This design was run with modified .lib files in place of the original ASAP7 PDK's. Gate delays, capacitances and power were changed (see the excerpt below), so these are not the results of the original ASAP7. The PDK's .lef, .gds and wire RC files are unchanged.

### src/rtl/accel_sample_frontend_if.sv
// Sample-in / filtered-pair-out signal bundle for accel_sample_frontend.
// master = sample producer and pedometer core side, slave = the frontend.
interface accel_sample_frontend_if #(
    parameter int DATA_W    = 8,
    parameter int FIFO_LOG2 = 2
);
    logic              s_valid;
    logic [DATA_W-1:0] s_data;
    logic              s_ready;
    logic              out_ready;
    logic              countSteps;
    logic [DATA_W-1:0] A;
    logic [DATA_W-1:0] B;
    logic [FIFO_LOG2:0] fill_level;

    modport master (
        output s_valid, s_data, out_ready,
        input  s_ready, countSteps, A, B, fill_level
    );

    modport slave (
        input  s_valid, s_data, out_ready,
        output s_ready, countSteps, A, B, fill_level
    );
endinterface

### src/rtl/accel_sample_frontend.sv
// Raw accelerometer sample FIFO, moving-average filter and (current, previous)
// pair emitter feeding the pedometer core.
module accel_sample_frontend #(
    parameter int DATA_W    = 8,
    parameter int WIN_LOG2  = 2,
    parameter int FIFO_LOG2 = 2
) (
    input  logic                   clk,
    input  logic                   reset,
    input  logic                   flush,
    accel_sample_frontend_if.slave bus
);
    localparam int unsigned WIN   = 1 << WIN_LOG2;
    localparam int unsigned DEPTH = 1 << FIFO_LOG2;
    localparam int unsigned SUM_W = DATA_W + WIN_LOG2;

    localparam logic [FIFO_LOG2:0]  FULL_LVL = {1'b1, {FIFO_LOG2{1'b0}}};
    localparam logic [WIN_LOG2-1:0] LAST_TAP = '1;

    typedef enum logic [1:0] {ST_FILL, ST_RUN, ST_EMIT} state_t;

    logic [DATA_W-1:0]    mem_q [DEPTH];
    logic [DATA_W-1:0]    mem_d [DEPTH];
    logic [FIFO_LOG2-1:0] wr_ptr_q, wr_ptr_d;
    logic [FIFO_LOG2-1:0] rd_ptr_q, rd_ptr_d;
    logic [FIFO_LOG2:0]   cnt_q, cnt_d;

    logic [DATA_W-1:0]    taps_q [WIN];
    logic [DATA_W-1:0]    taps_d [WIN];
    logic [SUM_W-1:0]     sum_q, sum_d;
    logic [WIN_LOG2-1:0]  tap_cnt_q, tap_cnt_d;
    logic [DATA_W-1:0]    prev_q, prev_d;
    logic [DATA_W-1:0]    a_q, a_d;
    logic [DATA_W-1:0]    b_q, b_d;
    state_t               state_q, state_d;

    logic              fifo_full;
    logic              fifo_empty;
    logic              s_ready;
    logic              push;
    logic              pop;
    logic [DATA_W-1:0] head;
    logic [SUM_W-1:0]  sum_n;
    logic [DATA_W-1:0] filt;

    assign fifo_full  = (cnt_q == FULL_LVL);
    assign fifo_empty = (cnt_q == '0);
    // Readiness uses the pre-pop level, so a full FIFO refuses even when popping.
    assign s_ready    = !fifo_full && !flush;
    assign push       = bus.s_valid && s_ready;
    assign pop        = (state_q != ST_EMIT) && !fifo_empty && !flush;
    assign head       = mem_q[rd_ptr_q];

    // Oldest tap is always part of sum, so this never underflows.
    assign sum_n = sum_q + SUM_W'(head) - SUM_W'(taps_q[WIN-1]);
    assign filt  = sum_n[SUM_W-1:WIN_LOG2];

    always_comb begin
        mem_d    = mem_q;
        wr_ptr_d = wr_ptr_q;
        rd_ptr_d = rd_ptr_q;
        cnt_d    = cnt_q;
        if (flush) begin
            wr_ptr_d = '0;
            rd_ptr_d = '0;
            cnt_d    = '0;
        end else begin
            if (push) begin
                mem_d[wr_ptr_q] = bus.s_data;
                wr_ptr_d        = wr_ptr_q + FIFO_LOG2'(1);
            end
            if (pop) begin
                rd_ptr_d = rd_ptr_q + FIFO_LOG2'(1);
            end
            case ({push, pop})
                2'b10:   cnt_d = cnt_q + (FIFO_LOG2+1)'(1);
                2'b01:   cnt_d = cnt_q - (FIFO_LOG2+1)'(1);
                default: cnt_d = cnt_q;
            endcase
        end
    end

    always_comb begin
        state_d   = state_q;
        taps_d    = taps_q;
        sum_d     = sum_q;
        tap_cnt_d = tap_cnt_q;
        prev_d    = prev_q;
        a_d       = a_q;
        b_d       = b_q;
        if (flush) begin
            state_d   = ST_FILL;
            taps_d    = '{default: '0};
            sum_d     = '0;
            tap_cnt_d = '0;
            prev_d    = '0;
            a_d       = '0;
            b_d       = '0;
        end else begin
            if (pop) begin
                taps_d[0] = head;
                for (int unsigned i = 1; i < WIN; i++) begin
                    taps_d[i] = taps_q[i-1];
                end
                sum_d = sum_n;
            end
            case (state_q)
                ST_FILL: begin
                    if (pop) begin
                        if (tap_cnt_q == LAST_TAP) begin
                            a_d     = filt;
                            b_d     = filt;
                            prev_d  = filt;
                            state_d = ST_EMIT;
                        end else begin
                            tap_cnt_d = tap_cnt_q + WIN_LOG2'(1);
                        end
                    end
                end
                ST_RUN: begin
                    if (pop) begin
                        a_d     = filt;
                        b_d     = prev_q;
                        prev_d  = filt;
                        state_d = ST_EMIT;
                    end
                end
                ST_EMIT: begin
                    if (bus.out_ready) begin
                        state_d = ST_RUN;
                    end
                end
                default: state_d = ST_FILL;
            endcase
        end
    end

    always_ff @(posedge clk or negedge reset) begin
        if (!reset) begin
            mem_q     <= '{default: '0};
            wr_ptr_q  <= '0;
            rd_ptr_q  <= '0;
            cnt_q     <= '0;
            taps_q    <= '{default: '0};
            sum_q     <= '0;
            tap_cnt_q <= '0;
            prev_q    <= '0;
            a_q       <= '0;
            b_q       <= '0;
            state_q   <= ST_FILL;
        end else begin
            mem_q     <= mem_d;
            wr_ptr_q  <= wr_ptr_d;
            rd_ptr_q  <= rd_ptr_d;
            cnt_q     <= cnt_d;
            taps_q    <= taps_d;
            sum_q     <= sum_d;
            tap_cnt_q <= tap_cnt_d;
            prev_q    <= prev_d;
            a_q       <= a_d;
            b_q       <= b_d;
            state_q   <= state_d;
        end
    end

    assign bus.s_ready    = s_ready;
    assign bus.countSteps = (state_q == ST_EMIT);
    assign bus.A          = a_q;
    assign bus.B          = b_q;
    assign bus.fill_level = cnt_q;
endmodule

### src/flat_wrapper.sv
// flat-port wrapper written by rule: the top's interface ports become plain ports
module accel_sample_frontend_flat 
#(
    parameter int DATA_W    = 8,
    parameter int WIN_LOG2  = 2,
    parameter int FIFO_LOG2 = 2
)
  (clk, reset, flush, bus_s_valid, bus_s_data, bus_out_ready, bus_s_ready, bus_countSteps, bus_A, bus_B, bus_fill_level);
  accel_sample_frontend_if #(.DATA_W(DATA_W), .FIFO_LOG2(FIFO_LOG2)) bus_i ();
  input  logic clk;
  input  logic reset;
  input  logic flush;
  input wire logic [$bits(bus_i.s_valid)-1:0] bus_s_valid;
  input wire logic [$bits(bus_i.s_data)-1:0] bus_s_data;
  input wire logic [$bits(bus_i.out_ready)-1:0] bus_out_ready;
  output wire logic [$bits(bus_i.s_ready)-1:0] bus_s_ready;
  output wire logic [$bits(bus_i.countSteps)-1:0] bus_countSteps;
  output wire logic [$bits(bus_i.A)-1:0] bus_A;
  output wire logic [$bits(bus_i.B)-1:0] bus_B;
  output wire logic [$bits(bus_i.fill_level)-1:0] bus_fill_level;
  assign bus_i.s_valid = bus_s_valid;
  assign bus_i.s_data = bus_s_data;
  assign bus_i.out_ready = bus_out_ready;
  assign bus_s_ready = bus_i.s_ready;
  assign bus_countSteps = bus_i.countSteps;
  assign bus_A = bus_i.A;
  assign bus_B = bus_i.B;
  assign bus_fill_level = bus_i.fill_level;
  accel_sample_frontend #(.DATA_W(DATA_W), .WIN_LOG2(WIN_LOG2), .FIFO_LOG2(FIFO_LOG2)) u_core (.clk(clk), .reset(reset), .flush(flush), .bus(bus_i));
endmodule
### config.mk
export PLATFORM = asap7
export DESIGN_NAME = accel_sample_frontend_flat
export DESIGN_NICKNAME = d
export VERILOG_FILES = /design/src/rtl/accel_sample_frontend_if.sv /design/src/rtl/accel_sample_frontend.sv /design/src/flat_wrapper.sv
export SDC_FILE = /design/constraint.sdc
export NUM_CORES = 1
export LEC_CHECK = 0
export BC_NLDM_LIB_FILES = /design/modified/asap7sc7p5t_AO_RVT_FF_nldm_211120.lib /design/modified/asap7sc7p5t_INVBUF_RVT_FF_nldm_220122.lib /design/modified/asap7sc7p5t_OA_RVT_FF_nldm_211120.lib /design/modified/asap7sc7p5t_SIMPLE_RVT_FF_nldm_211120.lib /design/modified/asap7sc7p5t_SEQ_RVT_FF_nldm_220123.lib
export BUFFER_PORTS_ARGS = -buffer_cell BUFx2_ASAP7_75t_R
export CORE_UTILIZATION = 40
export CORNER = BC
export CTS_CLUSTER_DIAMETER = 10
export CTS_CLUSTER_SIZE = 16
export DETAILED_ROUTE_END_ITERATION = 16
export PLACE_DENSITY = 0.69
export SYNTH_ARGS = -nofsm -noshare
export SYNTH_HDL_FRONTEND = slang
export SYNTH_SLANG_ARGS = --single-unit
### constraint.sdc
# times in ps, capacitances in fF
create_clock -name clk -period 390 [get_ports clk]
set_input_delay 58.5 -clock clk [delete_from_list [all_inputs] [get_ports clk]]
set_output_delay 58.5 -clock clk [all_outputs]
set_load 3 [all_outputs]
### asap7_excerpts/config.mk
# Some lines of asap7/config.mk
# The design's config.mk overrides what is set with ?=.
export DONT_USE_CELLS          = *x1p*_ASAP7* *xp*_ASAP7*
export DONT_USE_CELLS          += SDF* ICG*
export PLACE_DENSITY ?= 0.60
export MIN_ROUTING_LAYER       ?= M2
export MIN_CLK_ROUTING_LAYER   ?= M4
export MAX_ROUTING_LAYER       ?= M7
### asap7_excerpts/tech.lef
# Some lines of asap7/lef/asap7_tech_1x_201209.lef
LAYER M1
  TYPE ROUTING ;
  DIRECTION VERTICAL ;
  PITCH 0.036 ;
  WIDTH 0.018 ;
END M1
LAYER M2
  TYPE ROUTING ;
  DIRECTION HORIZONTAL ;
  WIDTH 0.018 ;
  PITCH 0.045 0.036 ;
END M2
LAYER M3
  TYPE ROUTING ;
  DIRECTION VERTICAL ;
  PITCH 0.036 ;
  WIDTH 0.018 ;
END M3
LAYER M4
  TYPE ROUTING ;
  DIRECTION HORIZONTAL ;
  PITCH 0.048 ;
  WIDTH 0.024 ;
END M4
LAYER M5
  TYPE ROUTING ;
  DIRECTION VERTICAL ;
  PITCH 0.048 ;
  WIDTH 0.024 ;
END M5
LAYER M6
  TYPE ROUTING ;
  DIRECTION HORIZONTAL ;
  PITCH 0.064 ;
  WIDTH 0.032 ;
END M6
LAYER M7
  TYPE ROUTING ;
  DIRECTION VERTICAL ;
  PITCH 0.064 ;
  WIDTH 0.032 ;
  TYPE ROUTING ;
  DIRECTION VERTICAL ;
END M7
# Some lines of asap7/lef/asap7sc7p5t_28_R_1x_220121a.lef
SITE asap7sc7p5t
  CLASS CORE ;
  SIZE 0.054 BY 0.270 ;
END asap7sc7p5t
### asap7_excerpts/setRC.tcl
# Some lines of asap7/setRC.tcl
# Resistance in kohm and capacitance in fF, per um of wire. Final timing uses extracted values instead.
set_layer_rc -layer M2 -resistance 4.62311E-02 -capacitance 1.84542E-01
set_layer_rc -layer M3 -resistance 3.63251E-02 -capacitance 1.53955E-01
set_layer_rc -layer M4 -resistance 2.03083E-02 -capacitance 1.89434E-01
set_layer_rc -layer M5 -resistance 1.93005E-02 -capacitance 1.71593E-01
set_layer_rc -layer M6 -resistance 1.18619E-02 -capacitance 1.76146E-01
set_layer_rc -layer M7 -resistance 1.25311E-02 -capacitance 1.47030E-01
set_wire_rc -signal -resistance 3.23151E-02 -capacitance 1.73323E-01
set_wire_rc -clock -resistance 5.13971E-02 -capacitance 1.44549E-01
### asap7_excerpts/modified/cells.lib
/* modified .lib: these are not the original PDK's values */
/* Excerpt of the modified library that the flow read. Cells: for some kinds of gate, the type with
   the most instances after synthesis of the first run. It also covers part of the worst setup path
   after synthesis of the first run. Delay tables are given for some arcs of that path, cut to the
   rows and columns near its slews and loads. Where several tables fit an arc's edges, the slowest
   sets its delay; tables that set no delay on this path are left out. The other tables are samples,
   cut to their first index points. All files have the units and conditions of the first. Everything
   else is left out. */
/* /design/modified/asap7sc7p5t_AO_RVT_FF_nldm_211120.lib (modified) */
library (asap7sc7p5t_AO_RVT_FF_nldm_211120) {
  delay_model : table_lookup;
  capacitive_load_unit (1,ff);
  leakage_power_unit : "1pW";
  time_unit : "1ps";
  voltage_unit : "1V";
  input_threshold_pct_fall : 50;
  input_threshold_pct_rise : 50;
  nom_voltage : 0.77;
  output_threshold_pct_fall : 50;
  output_threshold_pct_rise : 50;
  slew_lower_threshold_pct_fall : 10;
  slew_lower_threshold_pct_rise : 10;
  slew_upper_threshold_pct_fall : 90;
  slew_upper_threshold_pct_rise : 90;
  lu_table_template (delay_template_7x7_x1) {
    variable_1 : input_net_transition;
    variable_2 : total_output_net_capacitance;
  }
  cell (AO21x1_ASAP7_75t_R) {
    area : 0.08748;
    leakage_power () {
      value : 82.8353;
    }
    pin (Y) {
      direction : output;
      function : "(A1 * A2) + (B)";
      max_capacitance : 46.08;
      timing () {
        related_pin : "B";
        timing_sense : positive_unate;
        timing_type : combinational;
        when : "(!A1 * A2)";
        cell_fall (delay_template_7x7_x1) {
          index_1 ("10, 20, 40");
          index_2 ("0.72, 1.44, 2.88, 5.76");
          values ( \
            "16.2617, 18.4683, 22.2873, 29.2853", \
            "18.3712, 20.5997, 24.4417, 31.443", \
            "21.6286, 23.9423, 27.8633, 34.9191" \
          );
        }
      }
    }
    pin (A1) {
      direction : input;
      capacitance : 0.570407;
      rise_capacitance : 0.570407;
      fall_capacitance : 0.562669;
    }
    pin (A2) {
      direction : input;
      capacitance : 0.583439;
      rise_capacitance : 0.583439;
      fall_capacitance : 0.583281;
    }
    pin (B) {
      direction : input;
      capacitance : 0.583706;
      rise_capacitance : 0.576673;
      fall_capacitance : 0.583706;
    }
  }
}
/* /design/modified/asap7sc7p5t_INVBUF_RVT_FF_nldm_220122.lib (modified) */
library (asap7sc7p5t_INVBUF_RVT_FF_nldm_211120) {
  lu_table_template (delay_template_7x7_x1) {
    variable_1 : input_net_transition;
    variable_2 : total_output_net_capacitance;
  }
  cell (BUFx2_ASAP7_75t_R) {
    area : 0.0729;
    leakage_power () {
      value : 102.635;
    }
    pin (Y) {
      direction : output;
      function : "A";
      max_capacitance : 92.16;
    }
    pin (A) {
      direction : input;
      capacitance : 0.530879;
      rise_capacitance : 0.530879;
      fall_capacitance : 0.53057;
    }
  }
  cell (BUFx6f_ASAP7_75t_R) {
    area : 0.1458;
    pin (Y) {
      direction : output;
      function : "A";
      max_capacitance : 184.32;
      timing () {
        related_pin : "A";
        timing_sense : positive_unate;
        timing_type : combinational;
        cell_fall (delay_template_7x7_x1) {
          index_1 ("10, 20");
          index_2 ("2.88, 5.76");
          values ( \
            "8.82097, 9.88951", \
            "10.8508, 11.9359" \
          );
        }
      }
    }
    pin (A) {
      direction : input;
      capacitance : 1.22651;
      rise_capacitance : 1.22651;
      fall_capacitance : 1.22325;
    }
  }
  cell (INVx1_ASAP7_75t_R) {
    area : 0.04374;
    leakage_power () {
      value : 43.3795;
    }
    pin (Y) {
      direction : output;
      function : "!A";
      max_capacitance : 46.08;
      timing () {
        related_pin : "A";
        timing_sense : negative_unate;
        timing_type : combinational;
        cell_rise (delay_template_7x7_x1) {
          index_1 ("5, 10");
          index_2 ("0.72, 1.44");
          values ( \
            "4.58177, 6.32393", \
            "5.88563, 7.80744" \
          );
        }
      }
    }
    pin (A) {
      direction : input;
      capacitance : 0.615344;
      rise_capacitance : 0.61531;
      fall_capacitance : 0.615344;
    }
  }
}
/* /design/modified/asap7sc7p5t_OA_RVT_FF_nldm_211120.lib (modified) */
library (asap7sc7p5t_OA_RVT_FF_nldm_211120) {
  lu_table_template (delay_template_7x7_x1) {
    variable_1 : input_net_transition;
    variable_2 : total_output_net_capacitance;
  }
  power_lut_template (power_template_7x7_x1) {
    variable_1 : input_transition_time;
    variable_2 : total_output_net_capacitance;
  }
  cell (OA211x2_ASAP7_75t_R) {
    area : 0.11664;
    leakage_power () {
      value : 132.943;
    }
    pin (Y) {
      direction : output;
      function : "(A1 * B * C) + (A2 * B * C)";
      max_capacitance : 92.16;
      internal_power () {
        related_pin : "C";
        when : "(!A1 * A2 * B)";
        rise_power (power_template_7x7_x1) {
          index_1 ("5, 10");
          index_2 ("1.44, 2.88");
          values ( \
            "0.258802, 0.265568", \
            "0.256402, 0.262939" \
          );
        }
      }
    }
    pin (A1) {
      direction : input;
      capacitance : 0.638576;
      rise_capacitance : 0.633234;
      fall_capacitance : 0.638576;
    }
    pin (A2) {
      direction : input;
      capacitance : 0.673094;
      rise_capacitance : 0.672679;
      fall_capacitance : 0.673094;
    }
    pin (B) {
      direction : input;
      capacitance : 0.51568;
      rise_capacitance : 0.51568;
      fall_capacitance : 0.507743;
    }
    pin (C) {
      direction : input;
      capacitance : 0.527768;
      rise_capacitance : 0.527768;
      fall_capacitance : 0.518188;
    }
  }
  cell (OA21x2_ASAP7_75t_R) {
    area : 0.10206;
    pin (Y) {
      direction : output;
      function : "(A1 * B) + (A2 * B)";
      max_capacitance : 92.16;
      timing () {
        related_pin : "B";
        timing_sense : positive_unate;
        timing_type : combinational;
        when : "(A1 * !A2)";
        cell_rise (delay_template_7x7_x1) {
          index_1 ("10, 20, 40");
          index_2 ("1.44, 2.88");
          values ( \
            "19.024, 21.8537", \
            "21.0141, 23.8398", \
            "24.1014, 27.0009" \
          );
        }
      }
    }
    pin (A1) {
      direction : input;
      capacitance : 0.729661;
      rise_capacitance : 0.719942;
      fall_capacitance : 0.729661;
    }
    pin (A2) {
      direction : input;
      capacitance : 0.765218;
      rise_capacitance : 0.765218;
      fall_capacitance : 0.765137;
    }
    pin (B) {
      direction : input;
      capacitance : 0.750859;
      rise_capacitance : 0.750859;
      fall_capacitance : 0.742517;
    }
  }
}
/* /design/modified/asap7sc7p5t_SIMPLE_RVT_FF_nldm_211120.lib (modified) */
library (asap7sc7p5t_SIMPLE_RVT_FF_nldm_250407) {
  lu_table_template (delay_template_7x7) {
    variable_1 : input_net_transition;
    variable_2 : total_output_net_capacitance;
  }
  power_lut_template (power_template_7x7) {
    variable_1 : input_transition_time;
    variable_2 : total_output_net_capacitance;
  }
  cell (AND3x1_ASAP7_75t_R) {
    area : 0.08748;
    cell_leakage_power : 83.827;
    leakage_power () {
      value : 83.827;
    }
    pin (Y) {
      direction : output;
      function : "(A * B * C)";
      max_capacitance : 46.08;
    }
    pin (A) {
      direction : input;
      capacitance : 0.594523;
      rise_capacitance : 0.593704;
      fall_capacitance : 0.594523;
    }
    pin (B) {
      direction : input;
      capacitance : 0.557327;
      rise_capacitance : 0.557327;
      fall_capacitance : 0.547161;
    }
    pin (C) {
      direction : input;
      capacitance : 0.587329;
      rise_capacitance : 0.587329;
      fall_capacitance : 0.576465;
    }
  }
  cell (AND4x1_ASAP7_75t_R) {
    area : 0.10206;
    pin (Y) {
      direction : output;
      function : "(A * B * C * D)";
      max_capacitance : 46.08;
      timing () {
        related_pin : "D";
        timing_sense : positive_unate;
        timing_type : combinational;
        cell_rise (delay_template_7x7) {
          index_1 ("10, 20");
          index_2 ("1.44, 2.88");
          values ( \
            "19.0167, 22.6921", \
            "19.8069, 23.4794" \
          );
        }
      }
    }
    pin (A) {
      direction : input;
      capacitance : 0.598407;
      rise_capacitance : 0.597313;
      fall_capacitance : 0.598407;
    }
    pin (B) {
      direction : input;
      capacitance : 0.558612;
      rise_capacitance : 0.558612;
      fall_capacitance : 0.549018;
    }
    pin (C) {
      direction : input;
      capacitance : 0.557021;
      rise_capacitance : 0.557021;
      fall_capacitance : 0.546575;
    }
    pin (D) {
      direction : input;
      capacitance : 0.573351;
      rise_capacitance : 0.573351;
      fall_capacitance : 0.562242;
    }
  }
  cell (FAx1_ASAP7_75t_R) {
    area : 0.20412;
    pin (CON) {
      direction : output;
      function : "(!A * !B) + (!A * !CI) + (!B * !CI)";
      max_capacitance : 46.08;
    }
    pin (SN) {
      direction : output;
      function : "(A * B * !CI) + (A * !B * CI) + (!A * B * CI) + (!A * !B * !CI)";
      max_capacitance : 46.08;
      timing () {
        related_pin : "CI";
        timing_sense : non_unate;
        timing_type : combinational;
        cell_fall (delay_template_7x7) {
          index_1 ("10, 20");
          index_2 ("1.44, 2.88, 5.76, 11.52");
          values ( \
            "24.3034, 36.2358, 59.8545, 106.894", \
            "26.2712, 38.2525, 61.913, 108.968" \
          );
        }
      }
    }
    pin (A) {
      direction : input;
      capacitance : 1.81852;
      rise_capacitance : 1.81852;
      fall_capacitance : 1.81685;
    }
    pin (B) {
      direction : input;
      capacitance : 1.99536;
      rise_capacitance : 1.99245;
      fall_capacitance : 1.99536;
    }
    pin (CI) {
      direction : input;
      capacitance : 1.46965;
      rise_capacitance : 1.46765;
      fall_capacitance : 1.46965;
    }
  }
  cell (MAJx2_ASAP7_75t_R) {
    area : 0.13122;
    cell_leakage_power : 119.145;
    leakage_power () {
      value : 119.145;
    }
    pin (Y) {
      direction : output;
      function : "(A * B) + (A * C) + (B * C)";
      max_capacitance : 92.16;
    }
    pin (A) {
      direction : input;
      capacitance : 0.587479;
      rise_capacitance : 0.587479;
      fall_capacitance : 0.587207;
    }
    pin (B) {
      direction : input;
      capacitance : 1.11312;
      rise_capacitance : 1.10329;
      fall_capacitance : 1.11312;
    }
    pin (C) {
      direction : input;
      capacitance : 0.958583;
      rise_capacitance : 0.956314;
      fall_capacitance : 0.958583;
    }
  }
  cell (NAND2x1_ASAP7_75t_R) {
    area : 0.08748;
    cell_leakage_power : 96.3901;
    leakage_power () {
      value : 96.3901;
    }
    pin (Y) {
      direction : output;
      function : "(!A) + (!B)";
      max_capacitance : 46.08;
      timing () {
        related_pin : "A";
        timing_sense : negative_unate;
        timing_type : combinational;
        cell_rise (delay_template_7x7) {
          index_1 ("5, 10");
          index_2 ("0.72, 1.44");
          values ( \
            "4.88561, 6.14704", \
            "5.91821, 7.18717" \
          );
        }
      }
      internal_power () {
        related_pin : "B";
        rise_power (power_template_7x7) {
          index_1 ("5, 10, 20");
          index_2 ("0.72, 1.44");
          values ( \
            "0.295251, 0.322805", \
            "0.269286, 0.293192", \
            "0.260107, 0.274408" \
          );
        }
      }
    }
    pin (A) {
      direction : input;
      capacitance : 1.14372;
      rise_capacitance : 1.14372;
      fall_capacitance : 1.10803;
    }
    pin (B) {
      direction : input;
      capacitance : 1.14538;
      rise_capacitance : 1.14368;
      fall_capacitance : 1.14538;
    }
  }
  cell (NOR2x1_ASAP7_75t_R) {
    area : 0.08748;
    cell_leakage_power : 42.6618;
    leakage_power () {
      value : 42.6618;
    }
    pin (Y) {
      direction : output;
      function : "(!A * !B)";
      max_capacitance : 46.08;
      timing () {
        related_pin : "A";
        timing_sense : negative_unate;
        timing_type : combinational;
        cell_rise (delay_template_7x7) {
          index_1 ("5, 10, 20, 40");
          index_2 ("1.44, 2.88");
          values ( \
            "6.75721, 9.63547", \
            "7.75359, 10.6463", \
            "9.26872, 12.4829", \
            "11.3297, 15.1752" \
          );
        }
      }
    }
    pin (A) {
      direction : input;
      capacitance : 1.1766;
      rise_capacitance : 1.13697;
      fall_capacitance : 1.1766;
    }
    pin (B) {
      direction : input;
      capacitance : 1.19253;
      rise_capacitance : 1.19253;
      fall_capacitance : 1.19041;
    }
  }
  cell (OR3x1_ASAP7_75t_R) {
    area : 0.08748;
    cell_leakage_power : 74.2628;
    leakage_power () {
      value : 74.2628;
    }
    pin (Y) {
      direction : output;
      function : "(A) + (B) + (C)";
      max_capacitance : 46.08;
      timing () {
        related_pin : "A";
        timing_sense : positive_unate;
        timing_type : combinational;
        cell_rise (delay_template_7x7) {
          index_1 ("5, 10");
          index_2 ("0.72, 1.44");
          values ( \
            "10.385, 12.5487", \
            "11.8479, 14.0144" \
          );
        }
      }
    }
    pin (A) {
      direction : input;
      capacitance : 0.62101;
      rise_capacitance : 0.62101;
      fall_capacitance : 0.619844;
    }
    pin (B) {
      direction : input;
      capacitance : 0.582528;
      rise_capacitance : 0.571387;
      fall_capacitance : 0.582528;
    }
    pin (C) {
      direction : input;
      capacitance : 0.613955;
      rise_capacitance : 0.601505;
      fall_capacitance : 0.613955;
    }
  }
  cell (TIEHIx1_ASAP7_75t_R) {
    area : 0.04374;
    cell_leakage_power : 0.78701;
    leakage_power () {
      value : 0.78701;
    }
    pin (H) {
      direction : output;
      function : "1";
    }
  }
  cell (XNOR2x1_ASAP7_75t_R) {
    area : 0.17496;
    pin (Y) {
      direction : output;
      function : "(A * B) + (!A * !B)";
      max_capacitance : 46.08;
      timing () {
        related_pin : "B";
        timing_sense : positive_unate;
        timing_type : combinational;
        when : "A";
        cell_rise (delay_template_7x7) {
          index_1 ("5, 10, 20");
          index_2 ("0.72, 1.44");
          values ( \
            "15.3248, 16.872", \
            "16.3148, 17.8573", \
            "18.1574, 19.7162" \
          );
        }
      }
    }
    pin (A) {
      direction : input;
      capacitance : 1.95022;
      rise_capacitance : 1.89843;
      fall_capacitance : 1.95022;
    }
    pin (B) {
      direction : input;
      capacitance : 1.97112;
      rise_capacitance : 1.95454;
      fall_capacitance : 1.97112;
    }
  }
  cell (XNOR2x2_ASAP7_75t_R) {
    area : 0.16038;
    cell_leakage_power : 273.226;
    leakage_power () {
      value : 273.226;
    }
    pin (Y) {
      direction : output;
      function : "(A * B) + (!A * !B)";
      max_capacitance : 92.16;
    }
    pin (A) {
      direction : input;
      capacitance : 1.2554;
      rise_capacitance : 1.24796;
      fall_capacitance : 1.2554;
    }
    pin (B) {
      direction : input;
      capacitance : 1.17663;
      rise_capacitance : 1.17663;
      fall_capacitance : 1.06513;
    }
  }
}
/* /design/modified/asap7sc7p5t_SEQ_RVT_FF_nldm_220123.lib (modified) */
library (asap7sc7p5t_SEQ_RVT_FF_nldm_220123) {
  lu_table_template (delay_template_7x7) {
    variable_1 : input_net_transition;
    variable_2 : total_output_net_capacitance;
  }
  power_lut_template (passive_power_template_7x1) {
    variable_1 : input_transition_time;
  }
  cell (DFFASRHQNx1_ASAP7_75t_R) {
    area : 0.37908;
    leakage_power () {
      value : 156.35;
    }
    pin (QN) {
      direction : output;
      function : "IQN";
      max_capacitance : 46.08;
      timing () {
        related_pin : "CLK";
        timing_sense : non_unate;
        timing_type : rising_edge;
        cell_fall (delay_template_7x7) {
          index_1 ("5, 10");
          index_2 ("0.72, 1.44");
          values ( \
            "25.2005, 27.9041", \
            "26.2577, 28.9648" \
          );
        }
      }
    }
    pin (CLK) {
      direction : input;
      capacitance : 0.568562;
      rise_capacitance : 0.568562;
      fall_capacitance : 0.568343;
      internal_power () {
        when : "(!D * !RESETN * !SETN * !QN)";
        rise_power (passive_power_template_7x1) {
          index_1 ("5, 10");
          values ( \
            "0.371295, 0.365923" \
          );
        }
      }
    }
    pin (D) {
      direction : input;
      capacitance : 0.704475;
      rise_capacitance : 0.704475;
      fall_capacitance : 0.701177;
    }
    pin (RESETN) {
      direction : input;
      capacitance : 0.907287;
      rise_capacitance : 0.907287;
      fall_capacitance : 0.904342;
    }
    pin (SETN) {
      direction : input;
      capacitance : 1.31584;
      rise_capacitance : 1.31318;
      fall_capacitance : 1.31584;
    }
    ff (IQN,IQNN) {
      clear : "!SETN";
      clocked_on : "CLK";
      next_state : "!D";
      preset : "!RESETN";
    }
  }
}
The following results are with the modified .lib, not the original.
# The excerpt's cells in the synthesized netlist of the first run
[synth_cell_usage]
columns = ["lib_cell", "count", "area_um2"]
rows = [
  ["DFFASRHQNx1", 101, 38.287],
  ["INVx1", 72, 3.149],
  ["NAND2x1", 56, 4.899],
  ["OA211x2", 52, 6.065],
  ["AO21x1", 46, 4.024],
  ["NOR2x1", 43, 3.762],
  ["BUFx2", 30, 2.187],
  ["OR3x1", 17, 1.487],
  ["AND3x1", 16, 1.400],
  ["OA21x2", 13, 1.327],
  ["XNOR2x2", 10, 1.604],
  ["MAJx2", 9, 1.181],
  ["FAx1", 8, 1.633],
  ["XNOR2x1", 2, 0.350],
  ["BUFx6f", 1, 0.146],
  ["AND4x1", 1, 0.102],
  ["TIEHIx1", 1, 0.044],
  ["types not in the excerpt (19)", 70, 8.719],
  ["total", 548, 80.365],
]

# Slew, load and delay along the worst setup path after synthesis of the first run
# No wires, ideal clock.
[synth_path_start]
path_type = "register -> register"
launch_clk_at_ps = 0.0
[synth_arcs]
columns = ["lib_cell", "arc", "edge_in_out", "input_transition_ps", "fanout", "output_load_fF", "arc_delay_ps"]
rows = [
  ["DFFASRHQNx1", "CLK -> QN", "rise -> fall", 0.0, 1, 1.22, 26.0],
  ["BUFx6f", "A -> Y", "fall -> fall", 12.2, 5, 3.74, 9.6],
  ["BUFx2", "A -> Y", "fall -> fall", 4.4, 10, 10.69, 16.6],
  ["BUFx2", "A -> Y", "fall -> fall", 19.2, 10, 7.31, 17.0],
  ["OA211x2", "A2 -> Y", "fall -> fall", 14.0, 2, 1.80, 28.3],
  ["NOR2x1", "A -> Y", "fall -> rise", 13.5, 1, 1.47, 8.3],
  ["FAx1", "CI -> SN", "rise -> fall", 10.5, 4, 3.62, 42.4],
  ["OA211x2", "A2 -> Y", "fall -> fall", 37.2, 1, 0.58, 33.1],
  ["AO21x1", "B -> Y", "fall -> fall", 10.2, 3, 1.67, 19.1],
  ["AND2x2", "A -> Y", "fall -> fall", 12.4, 1, 1.27, 12.9],
  ["OAI21x1", "A2 -> Y", "fall -> rise", 5.3, 2, 2.38, 13.3],
  ["OA21x2", "B -> Y", "rise -> rise", 22.4, 2, 1.63, 21.8],
  ["AND4x1", "D -> Y", "rise -> rise", 10.5, 1, 1.95, 20.4],
  ["XNOR2x1", "B -> Y", "rise -> rise", 14.0, 1, 0.52, 16.6],
  ["AND2x2", "B -> Y", "rise -> rise", 13.9, 1, 0.70, 12.0],
]
[synth_capture]
arrival_time_ps = 297.4
required_ps = 380.0
slack_ps = 82.6

The following results are with the modified .lib, not the original.
==> reports/qor.yml, run 1 <==
cts_root_buf: "BUFx4"
track_usage: 0.06706
grt_pass1_wl_mm: 2.330
ctsResizeCount: 0
start_util: 0.4046
switching_share: 0.4574
dr_total_vias: 5101
dp_slack_ps: 58.83
finalSetupViolCount: 0
port_buffers: 33
cts_tree: "built"
htreeDepth: 3
finClkSkew_ps: 3.744
critPathBufInv: 1
rsz0062_at_grt: "false"
async_reset_ff_frac: 1.000
synth-seq-cells: 101
firstDrtPassIters: 4
place_area_um2: 88.11
drt-m2-wl_um: 559
end_kind: "register"
nets: 685
synthDistinctLibCells: 36
wl_per_cell_um: 1.811
path_class: "register to register"
power_w: 0.002433
wl_mm: 1.398
finish.instance_area_um2: 90.25
areaGrowthSynthToFinish_pct: 12.30
viasPerCell: 6.608
cp_top_family: "compound AO/OA/AOI/OAI gates"
period_share: 0.8575
cellPowerDensity_nw_per_um2: 26960
seqPwrFrac: 0.262
fp-row-count: 52
p_leak_nw: 46.38
worstPathMaxFanout: 11
drive_above_1_share: 0.2560
power_frac_clock: 0.090
cts_sinks: 101
wl_m3_um: 732
grt_start_max_net_pins: 64
finalHoldViolations: 0
ir_drop_uv: 10380
ant_nets: 0
p_comb_frac: 0.648
worstPathArrival_ps: 358
final_cell_mix: "DFFASRHQNx1, TIEHIx1, INVx1"
dr.first_iter.drc_count: 148
numCtsBuffers: 9
core_um2: 198.6
slowest_delay_ps: 46
switching_power_w: 0.001113
fmax_mhz: 2990
m4_length_um: 87
slew_headroom: 0.4011
hpwlAfterDp_um: 989.1
fp.dieH_um: 16.17
p_int_w: 0.001320
cp.required_ps: 414
crit_path_cell_trace: "INVx1, OA211x2, NOR2x1, FAx1, OA211x2, AO21x1, AND2x2, OAI21x1, OA21x2, AND4x1, XNOR2x1, AND2x2"
syn_area_um2: 80.37
finalCriticalPeriod_ps: 334.4
status: "completed"
antenna_cells: 0
gp_congestion: 0.5359
grt_overflow: 0
holdBufCountCts: 0
cts_setup_buffers: 0
slew_viol_final: 0
grt_pass1_vias: 4764
clk_latency_ps: 34
crit_path_top_delay_cell: "FAx1"
maxCapViolations: 0
fin_setup_tns_ps: 0
avgSynthCellArea_um2: 0.1467
ys_seq_area_frac: 0.4764
cts_buffer_depth: 2
whs_ps: 29.77
clk_pin_slew_ps: 16
dieArea_um2: 261.6
io_pins: 34
hp-class: "register to register"
yosys_warnings: 1
fill_cells: 971
die_x_um: 16.17
worst_pin_slew_ps: 191.6
setup_slack_ps: 55.56
start_kind: "register"
ys_dominant_reg_cell: "DFFASRHQNx1"
netlist_instances: 548
drc_errors: 0
## worst reg2reg max path: stages (launching register included)
cell	delay, ps
DFFASRHQNx1	44
INVx1	24
OA211x2	42
NOR2x1	10
FAx1	46
OA211x2	38
AO21x1	20
AND2x2	14
OAI21x1	15
OA21x2	23
AND4x1	21
XNOR2x1	17
AND2x2	12
## flip-flops by register name, summed over array words and instances, names as in the netlist
name,flops
u_core.tap_cnt_q,2
u_core.sum_q,10
u_core.wr_ptr_q,2
u_core.taps_q,32
u_core.bus.B,8
u_core.prev_q,8
u_core.rd_ptr_q,2
u_core.state_q,2
u_core.bus.fill_level,3
u_core.mem_q,32
## per-stage QoR
| step | std cells | util |
|---|---|---|
| final | 772 | 0.4543 |
| after global routing | 772 | 0.4543 |
| after CTS | 772 | 0.4543 |
| after detailed placement | 757 | 0.4436 |
| after global placement | 757 | 0.4436 |
| after floorplan | 648 | - |
## metal layers
layer	global-route usage	part of all wire	vias up
M2	0.1574	0.40	2952
M4	0.02137	0.062	24
M6	0	0	0
M1	-	-	1927
M7	0	0	-
M5	0.01148	0.013	0
M3	0.1372	0.52	198
## worst paths after layout
kind | from | to | slack (ps) | cells after the start
worst max-delay path | u_core.rd_ptr_q[0] | u_core.sum_q[9] | 56 | 12
worst min-delay path | u_core.bus.B[4] | u_core.bus.B[4] | 30 | 1
worst max register to register | u_core.rd_ptr_q[0] | u_core.sum_q[9] | 56 | 12
worst min register to register | u_core.bus.B[4] | u_core.bus.B[4] | 30 | 1
max in group asynchronous | reset | u_core.rd_ptr_q[1] | 260 | 2
min in group asynchronous | reset | u_core.taps_q[13] | 53 | 1
## final cells by class
type | instances | area [um^2] | share of cell area
Clock buffer | 9 | 0.9185 | 0.01018
Timing Repair Buffer | 37 | 2.756 | 0.03053
Tie cell | 101 | 4.418 | 0.04895
Sequential cell | 101 | 38.29 | 0.4242
Tap cell | 104 | 3.033 | 0.03360
Multi-Input combinational cell | 341 | 36.41 | 0.4034
Clock inverter | 6 | 1.225 | 0.01357
Inverter | 73 | 3.208 | 0.03554
## synth_stat cells (10+ instances only)
master         n  area, um^2
XNOR2x2       10       1.604
AO21x1        46       4.024
OA21x2        13       1.327
AND3x1        16       1.400
INVx1         72       3.149
OAI22x1       15       2.187
AND2x2        14       1.225
DFFASRHQNx1  101       38.29
OA211x2       52       6.065
NAND2x1       56       4.899
OR3x1         17       1.487
NOR2x1        43       3.762
BUFx2         30       2.187
## cell families (layout without fill, tap and decap cells)
group,Yosys count,after routing,synth area share
simple gates,159,159,0.1756
flops,101,101,0.4764
other cells,1,101,0.0005443
fa+ha+maj,17,17,0.03501
buf+inv,105,125,0.07003
xor+xnor,19,19,0.03828
compound gates,146,146,0.2041
## power groups by stage
stage	registers [W]	clock network, W	logic, W
after floorplan	0.000624	0	0.00147
after global placement	0.000645	0	0.00155
after detailed placement	0.000646	0	0.00157
after CTS	0.000637	0.000221	0.00157
after global routing	0.000643	0.000233	0.00164
final	0.000637	0.000219	0.00158
No activity file was read; power rests on OpenSTA's default activity.
==> inputs of run 2 (changes only) <==
--- a/config.mk
+++ b/config.mk
@@ -7,12 +7,13 @@
 export LEC_CHECK = 0
 export BC_NLDM_LIB_FILES = /design/modified/asap7sc7p5t_AO_RVT_FF_nldm_211120.lib /design/modified/asap7sc7p5t_INVBUF_RVT_FF_nldm_220122.lib /design/modified/asap7sc7p5t_OA_RVT_FF_nldm_211120.lib /design/modified/asap7sc7p5t_SIMPLE_RVT_FF_nldm_211120.lib /design/modified/asap7sc7p5t_SEQ_RVT_FF_nldm_220123.lib
 export BUFFER_PORTS_ARGS = -buffer_cell BUFx2_ASAP7_75t_R
-export CORE_UTILIZATION = 40
+export CORE_UTILIZATION = 23
 export CORNER = BC
 export CTS_CLUSTER_DIAMETER = 10
 export CTS_CLUSTER_SIZE = 16
 export DETAILED_ROUTE_END_ITERATION = 16
-export PLACE_DENSITY = 0.69
+export PLACE_DENSITY = 0.5
+export SETUP_SLACK_MARGIN = 15.0
 export SYNTH_ARGS = -nofsm -noshare
 export SYNTH_HDL_FRONTEND = slang
 export SYNTH_SLANG_ARGS = --single-unit
The following results are with the modified .lib, not the original.
==> run 2 against run 1 <==
Effect of this change: worst setup slack better by 3.7 ps; first-iteration DRC count down 20%; core utilization down 19 points; register-to-register slack better by 4 ps; critical endpoint unchanged.
==> reports/qor.yml, run 2 (synthesis gave the netlist of run 1 again) <==
switching_share: 0.4545
worst_pin_slew_ps: 217.1
top_regs: "u_core.mem_q (32), u_core.taps_q (32), u_core.sum_q (10)"
finalSetupViolCount: 0
path_depth: 12
track_usage: 0.04271
period_share: 0.8480
regToRegStartpoint: "u_core.rd_ptr_q[0]"
drive_above_1_share: 0.2571
grt_start_max_net_pins: 102
grt_overflow: 0
cp.required_ps: 414
drc_errors: 0
fp-row-count: 68
maxCapViolations: 0
port_buffers: 33
reg2reg_depth: 12
slew_headroom: 0.3217
p_int_w: 0.001327
seqPwrFrac: 0.262
startpoint: "u_core.rd_ptr_q[0]"
start_util: 0.2350
rsz0062_at_grt: "false"
power_frac_clock: 0.089
place_area_um2: 89.19
worstPathArrival_ps: 354
instances_no_fill: 805
start_kind: "register"
crit_path_top_delay_cell: "FAx1"
drt-m2-wl_um: 707
dr.first_iter.drc_count: 118
areaGrowthSynthToFinish_pct: 13.06
crit_path_cell_trace: "INVx1, OA211x2, NOR2x1, FAx1, OA211x2, AO21x1, AND2x2, OAI21x1, OA21x2, AND4x1, XNOR2x1, AND2x2"
cts_sinks: 101
cts_tree: "built"
grt_pass1_vias: 4448
die_x_um: 20.69
fp.dieH_um: 20.69
dieArea_um2: 428.2
p_comb_frac: 0.650
cts_root_buf: "BUFx4"
status: "completed"
fin_util: 0.2656
end_kind: "register"
grt_pass1_wl_mm: 2.362
hpwlAfterDp_mm: 1.036
numCtsBuffers: 9
finalHoldViolations: 0
reg2reg_slack_ps: 59
reg2reg_to: "u_core.sum_q[9]"
firstDrtPassIters: 3
htreeDepth: 3
whs_ps: 29.71
worstPathMaxFanout: 11
cts_setup_buffers: 0
clk_latency_ps: 34
ant_nets: 0
dp_cells: 790
cp_top_family: "compound AO/OA/AOI/OAI gates"
clk_pin_slew_ps: 15
cellPowerDensity_nw_per_um2: 26760
critPathBufInv: 1
cts_buffer_depth: 2
finish.instance_area_um2: 90.86
p_leak_nw: 46.39
hold_depth: 1
antenna_cells: 0
hp-class: "register to register"
path_class: "register to register"
m4_length_um: 69
holdBufCountCts: 0
io_pins: 34
final_cell_mix: "DFFASRHQNx1, TIEHIx1, INVx1"
ctsResizeCount: 0
fmax_mhz: 3024
ir_drop_uv: 7990
fin_setup_tns_ps: 0
dr_total_vias: 5098
nets: 686
wl_mm: 1.485
wl_m3_um: 687
endpoint: "u_core.sum_q[9]"
finalCriticalPeriod_ps: 330.7
core_um2: 342.0
viasPerCell: 6.333
slowest_delay_ps: 45
gp_congestion: 0.5279
finClkSkew_ps: 3.863
switching_power_w: 0.001105
wl_per_cell_um: 1.845
slew_viol_final: 0
fill_cells: 1549
run 2: cell types whose count changed in the layout (fill, tap and decap cells not counted):
cell / before / now
CKINVDCx8: 1 / 0
INVx6: 1 / 0
INVx4: 1 / 2
BUFx6f: 0 / 1
BUFx4: 9 / 11
CKINVDCx5p33: 2 / 1
run 2: layer usage:
metal / GRT usage / share of wire / up-vias
M7: 0 / 0 / -
M6: 0 / 0 / 0
M5: 0.008956 / 0.014 / 0
M4: 0.01366 / 0.046 / 24
M3: 0.07769 / 0.46 / 151
M2: 0.1093 / 0.48 / 2993
M1: - / - / 1930
run 2: worst reg2reg max path: stages (launching register included):
cell	delay, ps
DFFASRHQNx1	44
INVx1	23
OA211x2	42
NOR2x1	10
FAx1	45
OA211x2	37
AO21x1	20
AND2x2	14
OAI21x1	14
OA21x2	22
AND4x1	21
XNOR2x1	17
AND2x2	12
run 2: area by class of cell:
| class | instances | area [um^2] | share of cell area |
|---|---|---|---|
| Inverter | 73 | 3.208 | 0.03530 |
| Tap cell | 136 | 3.966 | 0.04365 |
| Tie cell | 101 | 4.418 | 0.04862 |
| Multi-Input combinational cell | 341 | 36.41 | 0.4007 |
| Timing Repair Buffer | 38 | 2.901 | 0.03193 |
| Clock inverter | 4 | 0.5540 | 0.006098 |
| Clock buffer | 11 | 1.123 | 0.01236 |
| Sequential cell | 101 | 38.29 | 0.4214 |
run 2: how the worst min path moves through the flow:
stage                     start                to  slack (ps)
2_1_floorplan   u_core.bus.B[1]   u_core.bus.B[1]          29
3_3_place_gp   u_core.prev_q[0]  u_core.prev_q[0]          29
3_5_place_dp    u_core.bus.B[2]   u_core.bus.B[2]          30
4_1_cts         u_core.bus.B[2]   u_core.bus.B[2]          30
5_1_grt         u_core.bus.B[4]   u_core.bus.B[4]          31
6_report        u_core.bus.B[2]   u_core.bus.B[2]          30
run 2: per-stage QoR:
step / total power [W] / setup WS, ps
floorplan: 0.002090 / 82.56
global placement: 0.002233 / 61.86
detailed placement: 0.002235 / 59.62
CTS: 0.002451 / 57.73
global route: 0.002536 / 41.72
finish: 0.002432 / 59.26
run 2: power groups by stage:
stage,clock (W),combinational [W],sequential (W)
floorplan,0,0.00147,0.000624
global placement,0,0.00159,0.000647
detailed placement,0,0.00159,0.000646
CTS,0.000222,0.00159,0.000638
global route,0.000232,0.00166,0.000644
finish,0.000216,0.00158,0.000636
==> inputs of run 3 (changes only) <==
--- a/config.mk
+++ b/config.mk
@@ -5,6 +5,7 @@
 export SDC_FILE = /design/constraint.sdc
 export NUM_CORES = 1
 export LEC_CHECK = 0
+export ABC_AREA = 1
 export BC_NLDM_LIB_FILES = /design/modified/asap7sc7p5t_AO_RVT_FF_nldm_211120.lib /design/modified/asap7sc7p5t_INVBUF_RVT_FF_nldm_220122.lib /design/modified/asap7sc7p5t_OA_RVT_FF_nldm_211120.lib /design/modified/asap7sc7p5t_SIMPLE_RVT_FF_nldm_211120.lib /design/modified/asap7sc7p5t_SEQ_RVT_FF_nldm_220123.lib
 export BUFFER_PORTS_ARGS = -buffer_cell BUFx2_ASAP7_75t_R
 export CORE_UTILIZATION = 23
@@ -12,7 +13,7 @@
 export CTS_CLUSTER_DIAMETER = 10
 export CTS_CLUSTER_SIZE = 16
 export DETAILED_ROUTE_END_ITERATION = 16
-export PLACE_DENSITY = 0.5
+export PLACE_DENSITY = 0.52
 export SETUP_SLACK_MARGIN = 15.0
 export SYNTH_ARGS = -nofsm -noshare
 export SYNTH_HDL_FRONTEND = slang
==> constraint.sdc (replaced) <==
# times in ps, capacitances in fF
create_clock -name clk -period 278 [get_ports clk]
set_input_delay 41.7 -clock clk [delete_from_list [all_inputs] [get_ports clk]]
set_output_delay 41.7 -clock clk [all_outputs]
set_load 3 [all_outputs]
The following results are with the modified .lib, not the original.
==> run 3 against run 2 <==
Effect of this change: count of clock-buffer cells in the layout down 1; sequential cell count unchanged; final cell count up 2.0%; design area up 1.9%; die area about the same; combinational power up 49%; first-iteration DRC count down 24%; power up 48%; clock skew down 0.68 ps; synthesized area about the same; via count down 2.6%; critical path type unchanged; largest cell class unchanged; largest power group unchanged; highest routed layer unchanged.
==> reports/qor.yml, run 3 <==
cts_buffer_depth: 2
ys_dominant_reg_cell: "DFFASRHQNx1"
ir_drop_uv: 8539
grt_overflow: 0
path_common_cell: "NAND2x1"
synth-seq-cells: 101
dp_slack_ps: 20.22
path_class: "register to register"
track_usage: 0.04282
dr.first_iter.drc_count: 90
die_x_um: 20.69
fin_setup_tns_ps: 0
viasPerCell: 6.048
dieArea_um2: 428.0
numCtsBuffers: 9
slew_headroom: 0.6752
clk_latency_ps: 34
whs_ps: 17.24
wl_m3_um: 704
cts_sinks: 101
worst_pin_slew_ps: 103.9
fp.dieH_um: 20.69
port_buffers: 33
top_regs: "u_core.mem_q (32), u_core.taps_q (32), u_core.sum_q (10)"
hpwlAfterDp_mm: 1.036
cp_top_family: "simple AND/OR/NAND/NOR gates"
crit_path_top_delay_cell: "DFFASRHQNx1"
synth_area_leaders: "DFFASRHQNx1, NAND2x1, AO21x1"
areaGrowthSynthToFinish_pct: 15.27
drc_errors: 0
fill_cells: 1561
grt_start_max_net_pins: 40
fin_util: 0.2707
m4_length_um: 75
p_leak_nw: 46.41
setup_slack_ps: 22.88
hp-class: "input pin to asynchronous set/reset pin"
avgSynthCellArea_um2: 0.1487
drt-m2-wl_um: 657
wl_per_cell_um: 1.784
yosys.area.top_type: "DFFASRHQNx1"
core_um2: 342.0
antenna_cells: 0
async_reset_ff_frac: 1.000
finalHoldViolations: 0
wl_mm: 1.465
start_util: 0.2348
drive_above_1_share: 0.2029
gp_congestion: 0.5188
status: "completed"
startpoint: "u_core.rd_ptr_q[0]"
end_kind: "register"
maxCapViolations: 0
worstPathArrival_ps: 279
holdBufCountCts: 0
crit_path_cell_trace: "INVx3, AO21x1, AO21x1, AND2x2, FAx1, INVx1, NAND2x1, NAND2x1, NOR2x1, OA21x2, NAND2x1, NAND2x1, XNOR2x2, NAND2x1, NAND2x1, NAND2x1"
slowest_delay_ps: 34
worstPathMaxFanout: 16
netlist_instances: 540
final_cell_mix: "NAND2x1, DFFASRHQNx1, TIEHIx1"
slew_viol_final: 0
regToRegStartpoint: "u_core.rd_ptr_q[0]"
ant_nets: 0
htreeDepth: 3
firstDrtPassIters: 4
cts_root_buf: "BUFx4"
start_kind: "register"
cts_tree: "built"
synth_common_cells: "DFFASRHQNx1, NAND2x1, INVx1"
io_pins: 34
dr_total_vias: 4965
grt_pass1_wl_mm: 2.358
ys_seq_area_frac: 0.4767
synth_top_area_frac: 0.4767
finalSetupViolCount: 0
finClkSkew_ps: 3.180
cp.required_ps: 302
nets: 701
fp-row-count: 68
fmax_mhz: 3920
clk_pin_slew_ps: 16
synthDistinctLibCells: 37
rsz0062_at_grt: "true"
grt_pass1_vias: 4509
finalCriticalPeriod_ps: 255.1
critPathBufInv: 2
syn_area_um2: 80.32
cellPowerDensity_nw_per_um2: 38960
period_share: 0.9177
yosys_warnings: 1
==> run 3: cell count changes after synthesis, moves of 7 or more <==
cell | previous run | this run
NOR2x1 | 43 | 34
OR3x1 | 17 | 2
BUFx2 | 30 | 8
NAND3x1 | 1 | 15
XNOR2x2 | 10 | 2
OA21x2 | 13 | 24
BUFx3 | 1 | 8
MAJx2 | 9 | 2
OA211x2 | 52 | 0
AO22x1 | 0 | 10
AND3x1 | 16 | 7
OAI22x1 | 15 | 26
AO21x1 | 46 | 54
NAND2x1 | 56 | 101
==> run 3: cell families after synthesis <==
logic type / Yosys count / synth area share
AO/OA/AOI/OAI: 137 / 0.1881
XOR/XNOR: 10 / 0.01997
adder cells (fa/ha/maj): 10 / 0.02360
buffers and inverters: 92 / 0.06553
flip-flops: 101 / 0.4767
other: 1 / 0.0005446
AND/OR/NAND/NOR: 189 / 0.2256
==> run 3: final cells by class <==
type                       count  area (um^2)  share of cell area
clock buffer                  10        1.021             0.01102
clock inverter                 6       0.8311            0.008976
inverter                      72        3.324             0.03591
multi-input combinational    346        36.73              0.3967
sequential                   101        38.29              0.4135
tap                          136        3.966             0.04283
tie                          101        4.418             0.04772
timing repair buffer          49        4.010             0.04331
==> run 3: where the power goes <==
| group | leakage [nW] | switching (W) | internal, W |
|---|---|---|---|
| combinational | 35.6 | 0.00139 | 0.000965 |
| clock | 1.62 | 0.000219 | 0.000102 |
| sequential | 9.14 | 0.000142 | 0.000787 |
==> run 3: layer usage <==
layer,vias to the layer above,track usage,share of wire
M1,1903,-,-
M2,2878,0.1055,0.45
M3,157,0.08139,0.48
M4,27,0.01402,0.051
M5,0,0.008484,0.018
M6,0,0,0
M7,-,0,0
==> run 3: final timing paths <==
| path | to | slack [ps] | depth (start not counted) |
|---|---|---|---|
| setup / recovery | u_core.bus.B[4] | 23 | 16 |
| hold / removal | u_core.sum_q[5] | 17 | 1 |
| setup reg to reg | u_core.bus.B[4] | 23 | 16 |
| hold reg to reg | u_core.taps_q[11] | 29 | 1 |
| max in group asynchronous | u_core.taps_q[28] | 196 | 2 |
| min in group clk | u_core.state_q[0] | 22 | 2 |
==> run 3: timing repair <==
item / 4_1_cts / 5_1_grt
hold endpoints to repair: 0 / 0
resized for setup: 0 / 2
setup endpoints to repair: 0 / 12
setup buffers: 0 / 8
==> run 3: through the flow <==
| stage | total power (W) | cells | instance area (um^2) |
|---|---|---|---|
| finish | 0.003607 | 821 | 92.58 |
| global placement | 0.003227 | 797 | 89.99 |
| detailed placement | 0.003234 | 797 | 89.99 |
| global route | 0.003770 | 821 | 92.58 |
| floorplan | 0.002994 | 640 | 84.70 |
| CTS | 0.003556 | 813 | 91.84 |
